[src/rtl/sha_folded_double_core_if.sv]
// Job/result bus of the folded double SHA-256 core.
// master: the side that offers jobs and consumes results; slave: the core.
interface sha_folded_double_core_if #(
    parameter int unsigned COUNTW = 8
);
    logic              in_valid;
    logic              in_ready;
    logic [255:0]      in_midstate;
    logic [95:0]       in_tail;
    logic [31:0]       in_nonce;
    logic [COUNTW-1:0] in_count;
    logic              out_valid;
    logic              out_ready;
    logic [255:0]      out_hash;
    logic [31:0]       out_nonce;
    logic              job_done;

    modport master (
        output in_valid, in_midstate, in_tail, in_nonce, in_count, out_ready,
        input  in_ready, out_valid, out_hash, out_nonce, job_done
    );

    modport slave (
        input  in_valid, in_midstate, in_tail, in_nonce, in_count, out_ready,
        output in_ready, out_valid, out_hash, out_nonce, job_done
    );
endinterface

[src/rtl/sha_folded_double_core.sv]
// Area-folded double SHA-256 mining core: SHA256(SHA256(header)) from the
// first-block midstate, UNROLL rounds per clock, sweeping in_count nonces
// per job with stride NUMPROCESSORS.
// Optional macro SHA_FOLDED_CORE_SHARE_FILTER_EN: drop every result whose
// H7 word is nonzero instead of presenting it on the result bus.
// Word packing: 256-bit states carry word a / H0 in bits [255:224];
// the 512-bit W window carries W[t] in bits [511:480].
module sha_folded_double_core #(
    parameter int unsigned UNROLL         = 1,
    parameter int unsigned PROCESSORINDEX = 0,
    parameter int unsigned NUMPROCESSORS  = 1,
    parameter int unsigned COUNTW         = 8
) (
    input  logic                    clk,
    input  logic                    rst,
    sha_folded_double_core_if.slave bus
);

    typedef enum logic [2:0] {S_IDLE, S_R1, S_PAD, S_R2, S_FIN, S_OUT} state_t;

    localparam logic [255:0] IV = {
        32'h6a09e667, 32'hbb67ae85, 32'h3c6ef372, 32'ha54ff53a,
        32'h510e527f, 32'h9b05688c, 32'h1f83d9ab, 32'h5be0cd19
    };

    localparam logic [31:0] K_TAB [64] = '{
        32'h428a2f98, 32'h71374491, 32'hb5c0fbcf, 32'he9b5dba5, 32'h3956c25b, 32'h59f111f1, 32'h923f82a4, 32'hab1c5ed5,
        32'hd807aa98, 32'h12835b01, 32'h243185be, 32'h550c7dc3, 32'h72be5d74, 32'h80deb1fe, 32'h9bdc06a7, 32'hc19bf174,
        32'he49b69c1, 32'hefbe4786, 32'h0fc19dc6, 32'h240ca1cc, 32'h2de92c6f, 32'h4a7484aa, 32'h5cb0a9dc, 32'h76f988da,
        32'h983e5152, 32'ha831c66d, 32'hb00327c8, 32'hbf597fc7, 32'hc6e00bf3, 32'hd5a79147, 32'h06ca6351, 32'h14292967,
        32'h27b70a85, 32'h2e1b2138, 32'h4d2c6dfc, 32'h53380d13, 32'h650a7354, 32'h766a0abb, 32'h81c2c92e, 32'h92722c85,
        32'ha2bfe8a1, 32'ha81a664b, 32'hc24b8b70, 32'hc76c51a3, 32'hd192e819, 32'hd6990624, 32'hf40e3585, 32'h106aa070,
        32'h19a4c116, 32'h1e376c08, 32'h2748774c, 32'h34b0bcb5, 32'h391c0cb3, 32'h4ed8aa4a, 32'h5b9cca4f, 32'h682e6ff3,
        32'h748f82ee, 32'h78a5636f, 32'h84c87814, 32'h8cc70208, 32'h90befffa, 32'ha4506ceb, 32'hbef9a3f7, 32'hc67178f2
    };

    function automatic logic [31:0] rotr(input logic [31:0] x, input int unsigned n);
        return (x >> n) | (x << (32 - n));
    endfunction

    function automatic logic [31:0] ssig0(input logic [31:0] x);
        return rotr(x, 7) ^ rotr(x, 18) ^ (x >> 3);
    endfunction

    function automatic logic [31:0] ssig1(input logic [31:0] x);
        return rotr(x, 17) ^ rotr(x, 19) ^ (x >> 10);
    endfunction

    function automatic logic [31:0] bsig0(input logic [31:0] x);
        return rotr(x, 2) ^ rotr(x, 13) ^ rotr(x, 22);
    endfunction

    function automatic logic [31:0] bsig1(input logic [31:0] x);
        return rotr(x, 6) ^ rotr(x, 11) ^ rotr(x, 25);
    endfunction

    function automatic logic [31:0] bswap32(input logic [31:0] x);
        return {x[7:0], x[15:8], x[23:16], x[31:24]};
    endfunction

    // One compression round on the packed a..h state.
    function automatic logic [255:0] sha_round(input logic [255:0] s, input logic [31:0] k,
                                               input logic [31:0] w);
        logic [31:0] a, b, c, d, e, f, g, h, t1, t2;
        {a, b, c, d, e, f, g, h} = s;
        t1 = h + bsig1(e) + ((e & f) ^ (~e & g)) + k + w;
        t2 = bsig0(a) + ((a & b) ^ (a & c) ^ (b & c));
        return {t1 + t2, a, b, c, d + t1, e, f, g};
    endfunction

    // Slide the 16-word schedule window by one, appending W[t+16].
    function automatic logic [511:0] win_shift(input logic [511:0] win);
        logic [31:0] nw;
        nw = ssig1(win[63:32]) + win[223:192] + ssig0(win[479:448]) + win[511:480];
        return {win[479:0], nw};
    endfunction

    function automatic logic [255:0] add8(input logic [255:0] x, input logic [255:0] y);
        logic [255:0] r;
        for (int i = 0; i < 8; i++) begin
            r[32*i +: 32] = x[32*i +: 32] + y[32*i +: 32];
        end
        return r;
    endfunction

    // Second header block: tail words, byte-swapped nonce, padding, 640-bit length.
    function automatic logic [511:0] blk1_win(input logic [95:0] tail, input logic [31:0] nonce);
        return {tail, bswap32(nonce), 32'h80000000, 320'd0, 32'h00000280};
    endfunction

    // Single block of the outer hash: 32-byte digest, padding, 256-bit length.
    function automatic logic [511:0] pad_win(input logic [255:0] h1);
        return {h1, 32'h80000000, 192'd0, 32'h00000100};
    endfunction

    state_t            state_q, state_d;
    logic [5:0]        rnd_q, rnd_d;
    logic [COUNTW-1:0] remain_q, remain_d;
    logic [31:0]       nonce_q, nonce_d;
    logic              job_done_q, job_done_d;
    logic [255:0]      hash_q, hash_d;
    logic [31:0]       onon_q, onon_d;
    logic [255:0]      mid_q, mid_d;
    logic [95:0]       tail_q, tail_d;
    logic [255:0]      wk_q, wk_d;
    logic [511:0]      win_q, win_d;

    logic [255:0]      rnd_state;
    logic [511:0]      rnd_win;
    logic [255:0]      fin_hash;
    logic [31:0]       next_nonce;
    logic [31:0]       first_nonce;
    logic              rnd_last;
    logic              in_ready_w;

    assign in_ready_w    = (state_q == S_IDLE) && !rst;
    assign bus.in_ready  = in_ready_w;
    assign bus.out_valid = (state_q == S_OUT);
    assign bus.out_hash  = hash_q;
    assign bus.out_nonce = onon_q;
    assign bus.job_done  = job_done_q;

    // Folded round datapath: UNROLL chained rounds starting at round rnd_q.
    always_comb begin
        rnd_state = wk_q;
        rnd_win   = win_q;
        for (int u = 0; u < int'(UNROLL); u++) begin
            rnd_state = sha_round(rnd_state, K_TAB[rnd_q + 6'(u)], rnd_win[511:480]);
            rnd_win   = win_shift(rnd_win);
        end
    end

    // Sequencer next-state and datapath load selection.
    always_comb begin
        state_d     = state_q;
        rnd_d       = rnd_q;
        remain_d    = remain_q;
        nonce_d     = nonce_q;
        job_done_d  = 1'b0;
        hash_d      = hash_q;
        onon_d      = onon_q;
        mid_d       = mid_q;
        tail_d      = tail_q;
        wk_d        = wk_q;
        win_d       = win_q;
        fin_hash    = add8(wk_q, IV);
        next_nonce  = nonce_q + 32'(NUMPROCESSORS);
        first_nonce = bus.in_nonce + 32'(PROCESSORINDEX);
        rnd_last    = (rnd_q == 6'(64 - UNROLL));

        unique case (state_q)
            S_IDLE: begin
                if (bus.in_valid && in_ready_w) begin
                    mid_d    = bus.in_midstate;
                    tail_d   = bus.in_tail;
                    remain_d = bus.in_count;
                    nonce_d  = first_nonce;
                    if (bus.in_count == '0) begin
                        job_done_d = 1'b1;
                    end else begin
                        state_d = S_R1;
                        wk_d    = bus.in_midstate;
                        win_d   = blk1_win(bus.in_tail, first_nonce);
                        rnd_d   = 6'd0;
                    end
                end
            end
            S_R1: begin
                wk_d  = rnd_state;
                win_d = rnd_win;
                rnd_d = rnd_q + 6'(UNROLL);
                if (rnd_last) state_d = S_PAD;
            end
            S_PAD: begin
                wk_d    = IV;
                win_d   = pad_win(add8(wk_q, mid_q));
                rnd_d   = 6'd0;
                state_d = S_R2;
            end
            S_R2: begin
                wk_d  = rnd_state;
                win_d = rnd_win;
                rnd_d = rnd_q + 6'(UNROLL);
                if (rnd_last) state_d = S_FIN;
            end
            S_FIN: begin
                hash_d   = fin_hash;
                onon_d   = nonce_q;
                remain_d = remain_q - COUNTW'(1);
`ifdef SHA_FOLDED_CORE_SHARE_FILTER_EN
                if (fin_hash[31:0] != 32'd0) begin
                    // Not a share: skip the result bus and move straight on.
                    if (remain_d != '0) begin
                        nonce_d = next_nonce;
                        wk_d    = mid_q;
                        win_d   = blk1_win(tail_q, next_nonce);
                        rnd_d   = 6'd0;
                        state_d = S_R1;
                    end else begin
                        job_done_d = 1'b1;
                        state_d    = S_IDLE;
                    end
                end else begin
                    state_d = S_OUT;
                end
`else
                state_d = S_OUT;
`endif
            end
            S_OUT: begin
                if (bus.out_ready) begin
                    if (remain_q != '0) begin
                        nonce_d = next_nonce;
                        wk_d    = mid_q;
                        win_d   = blk1_win(tail_q, next_nonce);
                        rnd_d   = 6'd0;
                        state_d = S_R1;
                    end else begin
                        job_done_d = 1'b1;
                        state_d    = S_IDLE;
                    end
                end
            end
            default: state_d = S_IDLE;
        endcase
    end

    // Control and result registers; reset aborts any job in flight.
    always_ff @(posedge clk or posedge rst) begin
        if (rst) begin
            state_q    <= S_IDLE;
            rnd_q      <= 6'd0;
            remain_q   <= '0;
            nonce_q    <= 32'd0;
            job_done_q <= 1'b0;
            hash_q     <= 256'd0;
            onon_q     <= 32'd0;
        end else begin
            state_q    <= state_d;
            rnd_q      <= rnd_d;
            remain_q   <= remain_d;
            nonce_q    <= nonce_d;
            job_done_q <= job_done_d;
            hash_q     <= hash_d;
            onon_q     <= onon_d;
        end
    end

    // Job data and working state; only meaningful once the sequencer loads them.
    always_ff @(posedge clk) begin
        mid_q  <= mid_d;
        tail_q <= tail_d;
        wk_q   <= wk_d;
        win_q  <= win_d;
    end

endmodule

[src/flat_wrapper.sv]
// flat-port wrapper written by rule: the top's interface ports become plain ports
module sha_folded_double_core_flat 
#(
    parameter int unsigned UNROLL         = 1,
    parameter int unsigned PROCESSORINDEX = 0,
    parameter int unsigned NUMPROCESSORS  = 1,
    parameter int unsigned COUNTW         = 8
)
  (clk, rst, bus_in_valid, bus_in_midstate, bus_in_tail, bus_in_nonce, bus_in_count, bus_out_ready, bus_in_ready, bus_out_valid, bus_out_hash, bus_out_nonce, bus_job_done);
  sha_folded_double_core_if #(.COUNTW(COUNTW)) bus_i ();
  input  logic clk;
  input  logic rst;
  input wire logic [$bits(bus_i.in_valid)-1:0] bus_in_valid;
  input wire logic [$bits(bus_i.in_midstate)-1:0] bus_in_midstate;
  input wire logic [$bits(bus_i.in_tail)-1:0] bus_in_tail;
  input wire logic [$bits(bus_i.in_nonce)-1:0] bus_in_nonce;
  input wire logic [$bits(bus_i.in_count)-1:0] bus_in_count;
  input wire logic [$bits(bus_i.out_ready)-1:0] bus_out_ready;
  output wire logic [$bits(bus_i.in_ready)-1:0] bus_in_ready;
  output wire logic [$bits(bus_i.out_valid)-1:0] bus_out_valid;
  output wire logic [$bits(bus_i.out_hash)-1:0] bus_out_hash;
  output wire logic [$bits(bus_i.out_nonce)-1:0] bus_out_nonce;
  output wire logic [$bits(bus_i.job_done)-1:0] bus_job_done;
  assign bus_i.in_valid = bus_in_valid;
  assign bus_i.in_midstate = bus_in_midstate;
  assign bus_i.in_tail = bus_in_tail;
  assign bus_i.in_nonce = bus_in_nonce;
  assign bus_i.in_count = bus_in_count;
  assign bus_i.out_ready = bus_out_ready;
  assign bus_in_ready = bus_i.in_ready;
  assign bus_out_valid = bus_i.out_valid;
  assign bus_out_hash = bus_i.out_hash;
  assign bus_out_nonce = bus_i.out_nonce;
  assign bus_job_done = bus_i.job_done;
  sha_folded_double_core #(.UNROLL(UNROLL), .PROCESSORINDEX(PROCESSORINDEX), .NUMPROCESSORS(NUMPROCESSORS), .COUNTW(COUNTW)) u_core (.clk(clk), .rst(rst), .bus(bus_i));
endmodule
[config.mk]
export PLATFORM = ihp-sg13g2
export DESIGN_NAME = sha_folded_double_core_flat
export DESIGN_NICKNAME = d
export VERILOG_FILES = /design/src/rtl/sha_folded_double_core_if.sv /design/src/rtl/sha_folded_double_core.sv /design/src/flat_wrapper.sv
export SDC_FILE = /design/constraint.sdc
export NUM_CORES = 2
export LEC_CHECK = 0
export BUFFER_PORTS_ARGS = -buffer_cell sg13g2_buf_2
export CELL_PAD_IN_SITES_DETAIL_PLACEMENT = 0
export CELL_PAD_IN_SITES_GLOBAL_PLACEMENT = 1
export CORE_MARGIN = 25
export CORE_UTILIZATION = 29
export DETAILED_ROUTE_END_ITERATION = 10
export PLACE_DENSITY = 0.61
export SETUP_SLACK_MARGIN = 0.15
export SLEW_MARGIN = 20
export SYNTH_ARGS = -nofsm -noshare
export SYNTH_HDL_FRONTEND = slang
export SYNTH_SLANG_ARGS = --single-unit
[constraint.sdc]
create_clock -name clk -period 11.6 [get_ports clk]
set_input_delay 1.16 -clock clk [delete_from_list [all_inputs] [get_ports clk]]
set_output_delay 1.16 -clock clk [all_outputs]
set_load 0.005 [all_outputs]
==> impl_metrics.py <==
metrics = {
    "clock_network": {
        "postCtsSetupRepairBufs": 0,
        "clock-sinks": 1458,
        "cts_tree": "done",
        "cts-root-buf": "buf_16",
        "htreeDepth": 5,
        "worst_skew_pair.late_latency_ns": 0.45,
        "clockBufferDepth": 4,
        "cts_resized": 0,
        "holdBufCountCts": 0,
        "clk_pin_slew_ns": 0.03,
        "cts_buffers": 224,
    },
    "drt": {
        "wl_mm": 631.1,
        "drc": 0,
        "first_pass_iters": 5,
        "drtAntennaViolNets": 0,
        "dr_wl_metal4_mm": 30.15,
        "drt_iter0_drc": 7483,
        "routedWlPerCell_um": 45.02,
        "vias": 92036,
        "route.metal3.wl_mm": 302.8,
        "wirelength_metal2_mm": 295.5,
        "vias_per_cell": 6.566,
    },
    "sta": {
        "finalSetupViolCount": 0,
        "finClkSkew_ns": 0.02111,
        "period_needed_ns": 7.503,
        "finalHoldViolCount": 0,
        "maxSlewHeadroom_pct": 61.65,
        "fmax_ghz": 0.1333,
        "rsz0062_at_grt": "no",
        "report.final.slew_viol_count": 0,
        "finalCritPeriodShare_pct": 64.68,
        "drv_fanout": 0,
        "tightest_slew_ns": 0.9616,
        "finalSetupTns_ns": 0,
    },
    "worst_setup_path": {
        "start_kind": "flip-flop",
        "cp_slowest_cell": "nor4_1",
        "end_kind": "flip-flop",
        "cpPeakStageDelay_ns": 0.61,
        "worstSetupPathType": "reg -> reg",
        "worstPathRequired_ns": 11.92,
        "cp.arrival_ns": 7.82,
        "cpMostUsedCell": "o21ai_1",
        "cp_max_fo": 8,
    },
    "synth": {
        "ys_top_cells_by_count": "1,589 x o21ai_1, 1,458 x dfrbpq_1, 1,438 x nand2_1, 1,392 x buf_1, 1,209 x xnor2_1",
        "yosys_warnings": 1,
        "yosys-top-cells-area": "dfrbpq_1 39%, xnor2_1 9.7%, o21ai_1 8.0%",
        "synth-main-ff-cell": "dfrbpq_1",
        "yosysUniqueCellTypes": 42,
        "syn_inst": 12694,
        "synth_most_common_cell": "o21ai_1",
        "synth_area_um2": 181100,
        "syn_area_per_cell_um2": 14.27,
        "ys_seq_elements": 1458,
        "yosysSeqAreaShare_pct": 39.44,
        "synth_top_area_share_pct": 39.44,
        "synth.largest_area_cell": "dfrbpq_1",
    },
    "floorplan": {
        "num_rows": 208,
        "ios": 687,
        "dieArea_um2": 706000,
        "tap_cells": 0,
        "initial_core_util_pct": 29.17,
        "fp.dieW_um": 840.3,
        "die_y_um": 840.3,
        "coreArea_um2": 620800,
    },
    "grt": {
        "grt_pass1_wl_mm": 835.0,
        "grt_overflow": 0,
        "track_usage_pct": 11.01,
        "antenna_found_initial": 23,
        "grt_pass1_vias": 88534,
        "grt_max_degree": 9,
    },
    "min_path": {
        "holdCritPathClass": "reg -> reg",
    },
    "place": {
        "finalWeightedCongestion": 0.5567,
        "dp_hpwl_mm": 535.5,
        "port_buffers": 686,
    },
    "finish": {
        "area_growth_pct": 9.645,
        "nets": 14401,
        "drive_gt1_share_pct": 7.035,
        "fillers": 41462,
    },
    "job": {
        "cap_violations": 0,
    },
    "outcome": {
        "status": "completed",
    },
}
[stage by stage]
stage / utilization [%] / area (um2) / hold WS (ns) / setup WS (ns) / instances
after global placement: 30.28 / 188000 / 0.2723 / 4.283 / 13779
after CTS: 31.98 / 198600 / 0.2822 / 4.261 / 14015
after floorplan: - / 189200 / 0.2633 / 4.539 / 13813
final: 31.99 / 198600 / 0.2775 / 4.097 / 14017
after global routing: 31.98 / 198600 / 0.2907 / 3.484 / 14015
after detailed placement: 30.28 / 188000 / 0.2755 / 4.318 / 13779
[registers in the layout (all words and copies together) (netlist names)]
signal / count
u_core.win_q: 512
u_core.bus.out_hash: 256
u_core.mid_q: 256
u_core.wk_q: 256
u_core.tail_q: 96
u_core.bus.out_nonce: 32
u_core.nonce_q: 32
u_core.remain_q: 8
u_core.rnd_q: 6
u_core.state_q: 3
u_core.bus.job_done: 1
[layout by cell type (no fill, tap or decap), types with 36 or more instances in the layout]
master / n
buf_1: 1045
nand4_1: 60
a21o_1: 178
nor4_1: 36
nand2_1: 1438
buf_16: 233
tiehi: 1120
or3_1: 42
inv_1: 801
xnor2_1: 1209
a21oi_1: 688
nor2_1: 757
buf_2: 687
a221oi_1: 407
nor3_1: 201
or2_1: 102
o21ai_1: 1589
nor2b_1: 128
dfrbpq_1: 1458
a22oi_1: 684
and3_1: 56
mux2_1: 251
nand2b_1: 113
xor2_1: 289
and2_1: 150
nand3_1: 188
[path summary, 6_finish.rpt]
path	endpoint	start	slack, ns	cells past startpoint
min in group asynchronous	u_core.bus.out_nonce[5]	rst	1.10	2
max in group asynchronous	u_core.bus.out_hash[21]	rst	8.10	11
max reg2reg	u_core.wk_q[254]	u_core.rnd_q[2]	4.10	38
max	u_core.wk_q[254]	u_core.rnd_q[2]	4.10	38
min reg2reg	u_core.bus.out_hash[15]	u_core.bus.out_hash[15]	0.28	2
min	u_core.bus.out_hash[15]	u_core.bus.out_hash[15]	0.28	2
[per-layer routing]
layer,global-route usage (%),vias up,part of all wire (%)
Metal5,0.09988,-,0.42
Metal4,0.3789,159,4.8
Metal3,19.38,3163,48
Metal2,24.60,43719,47
Metal1,-,44995,-
[worst max-delay path: cells and delay by family (launching register included)]
family,cells,cell delay (ns)
DFF,1,0.23
xor gates and xnor gates,3,0.60
buffers and inverters,5,0.96
AOI/OAI and AO/OA,17,2.80
muxes,1,0.17
and+or+nand+nor,12,2.60
[cell type report]
cell class	count	area, um2	share of cell area [%]
clock buffers	233	10570	5.322
multi-input cells	8661	90180	45.42
tie cells	1120	8129	4.093
diodes	2	10.89	0.005482
clock inverters	3	21.77	0.01096
inverters	808	4418	2.225
flip-flops and latches	1458	71430	35.97
repair buffers	1732	13820	6.958
[logic make-up after synthesis]
kind of cell / share of synthesized area, %
other cells: 0.004008
xor+xnor: 12.01
compound gates: 20.18
mux: 2.536
simple gates: 15.07
flops: 39.44
buf+inv: 10.76
Power is not shown: default switching activity piles up to over one toggle a cycle in this logic, so the estimate is an artifact.
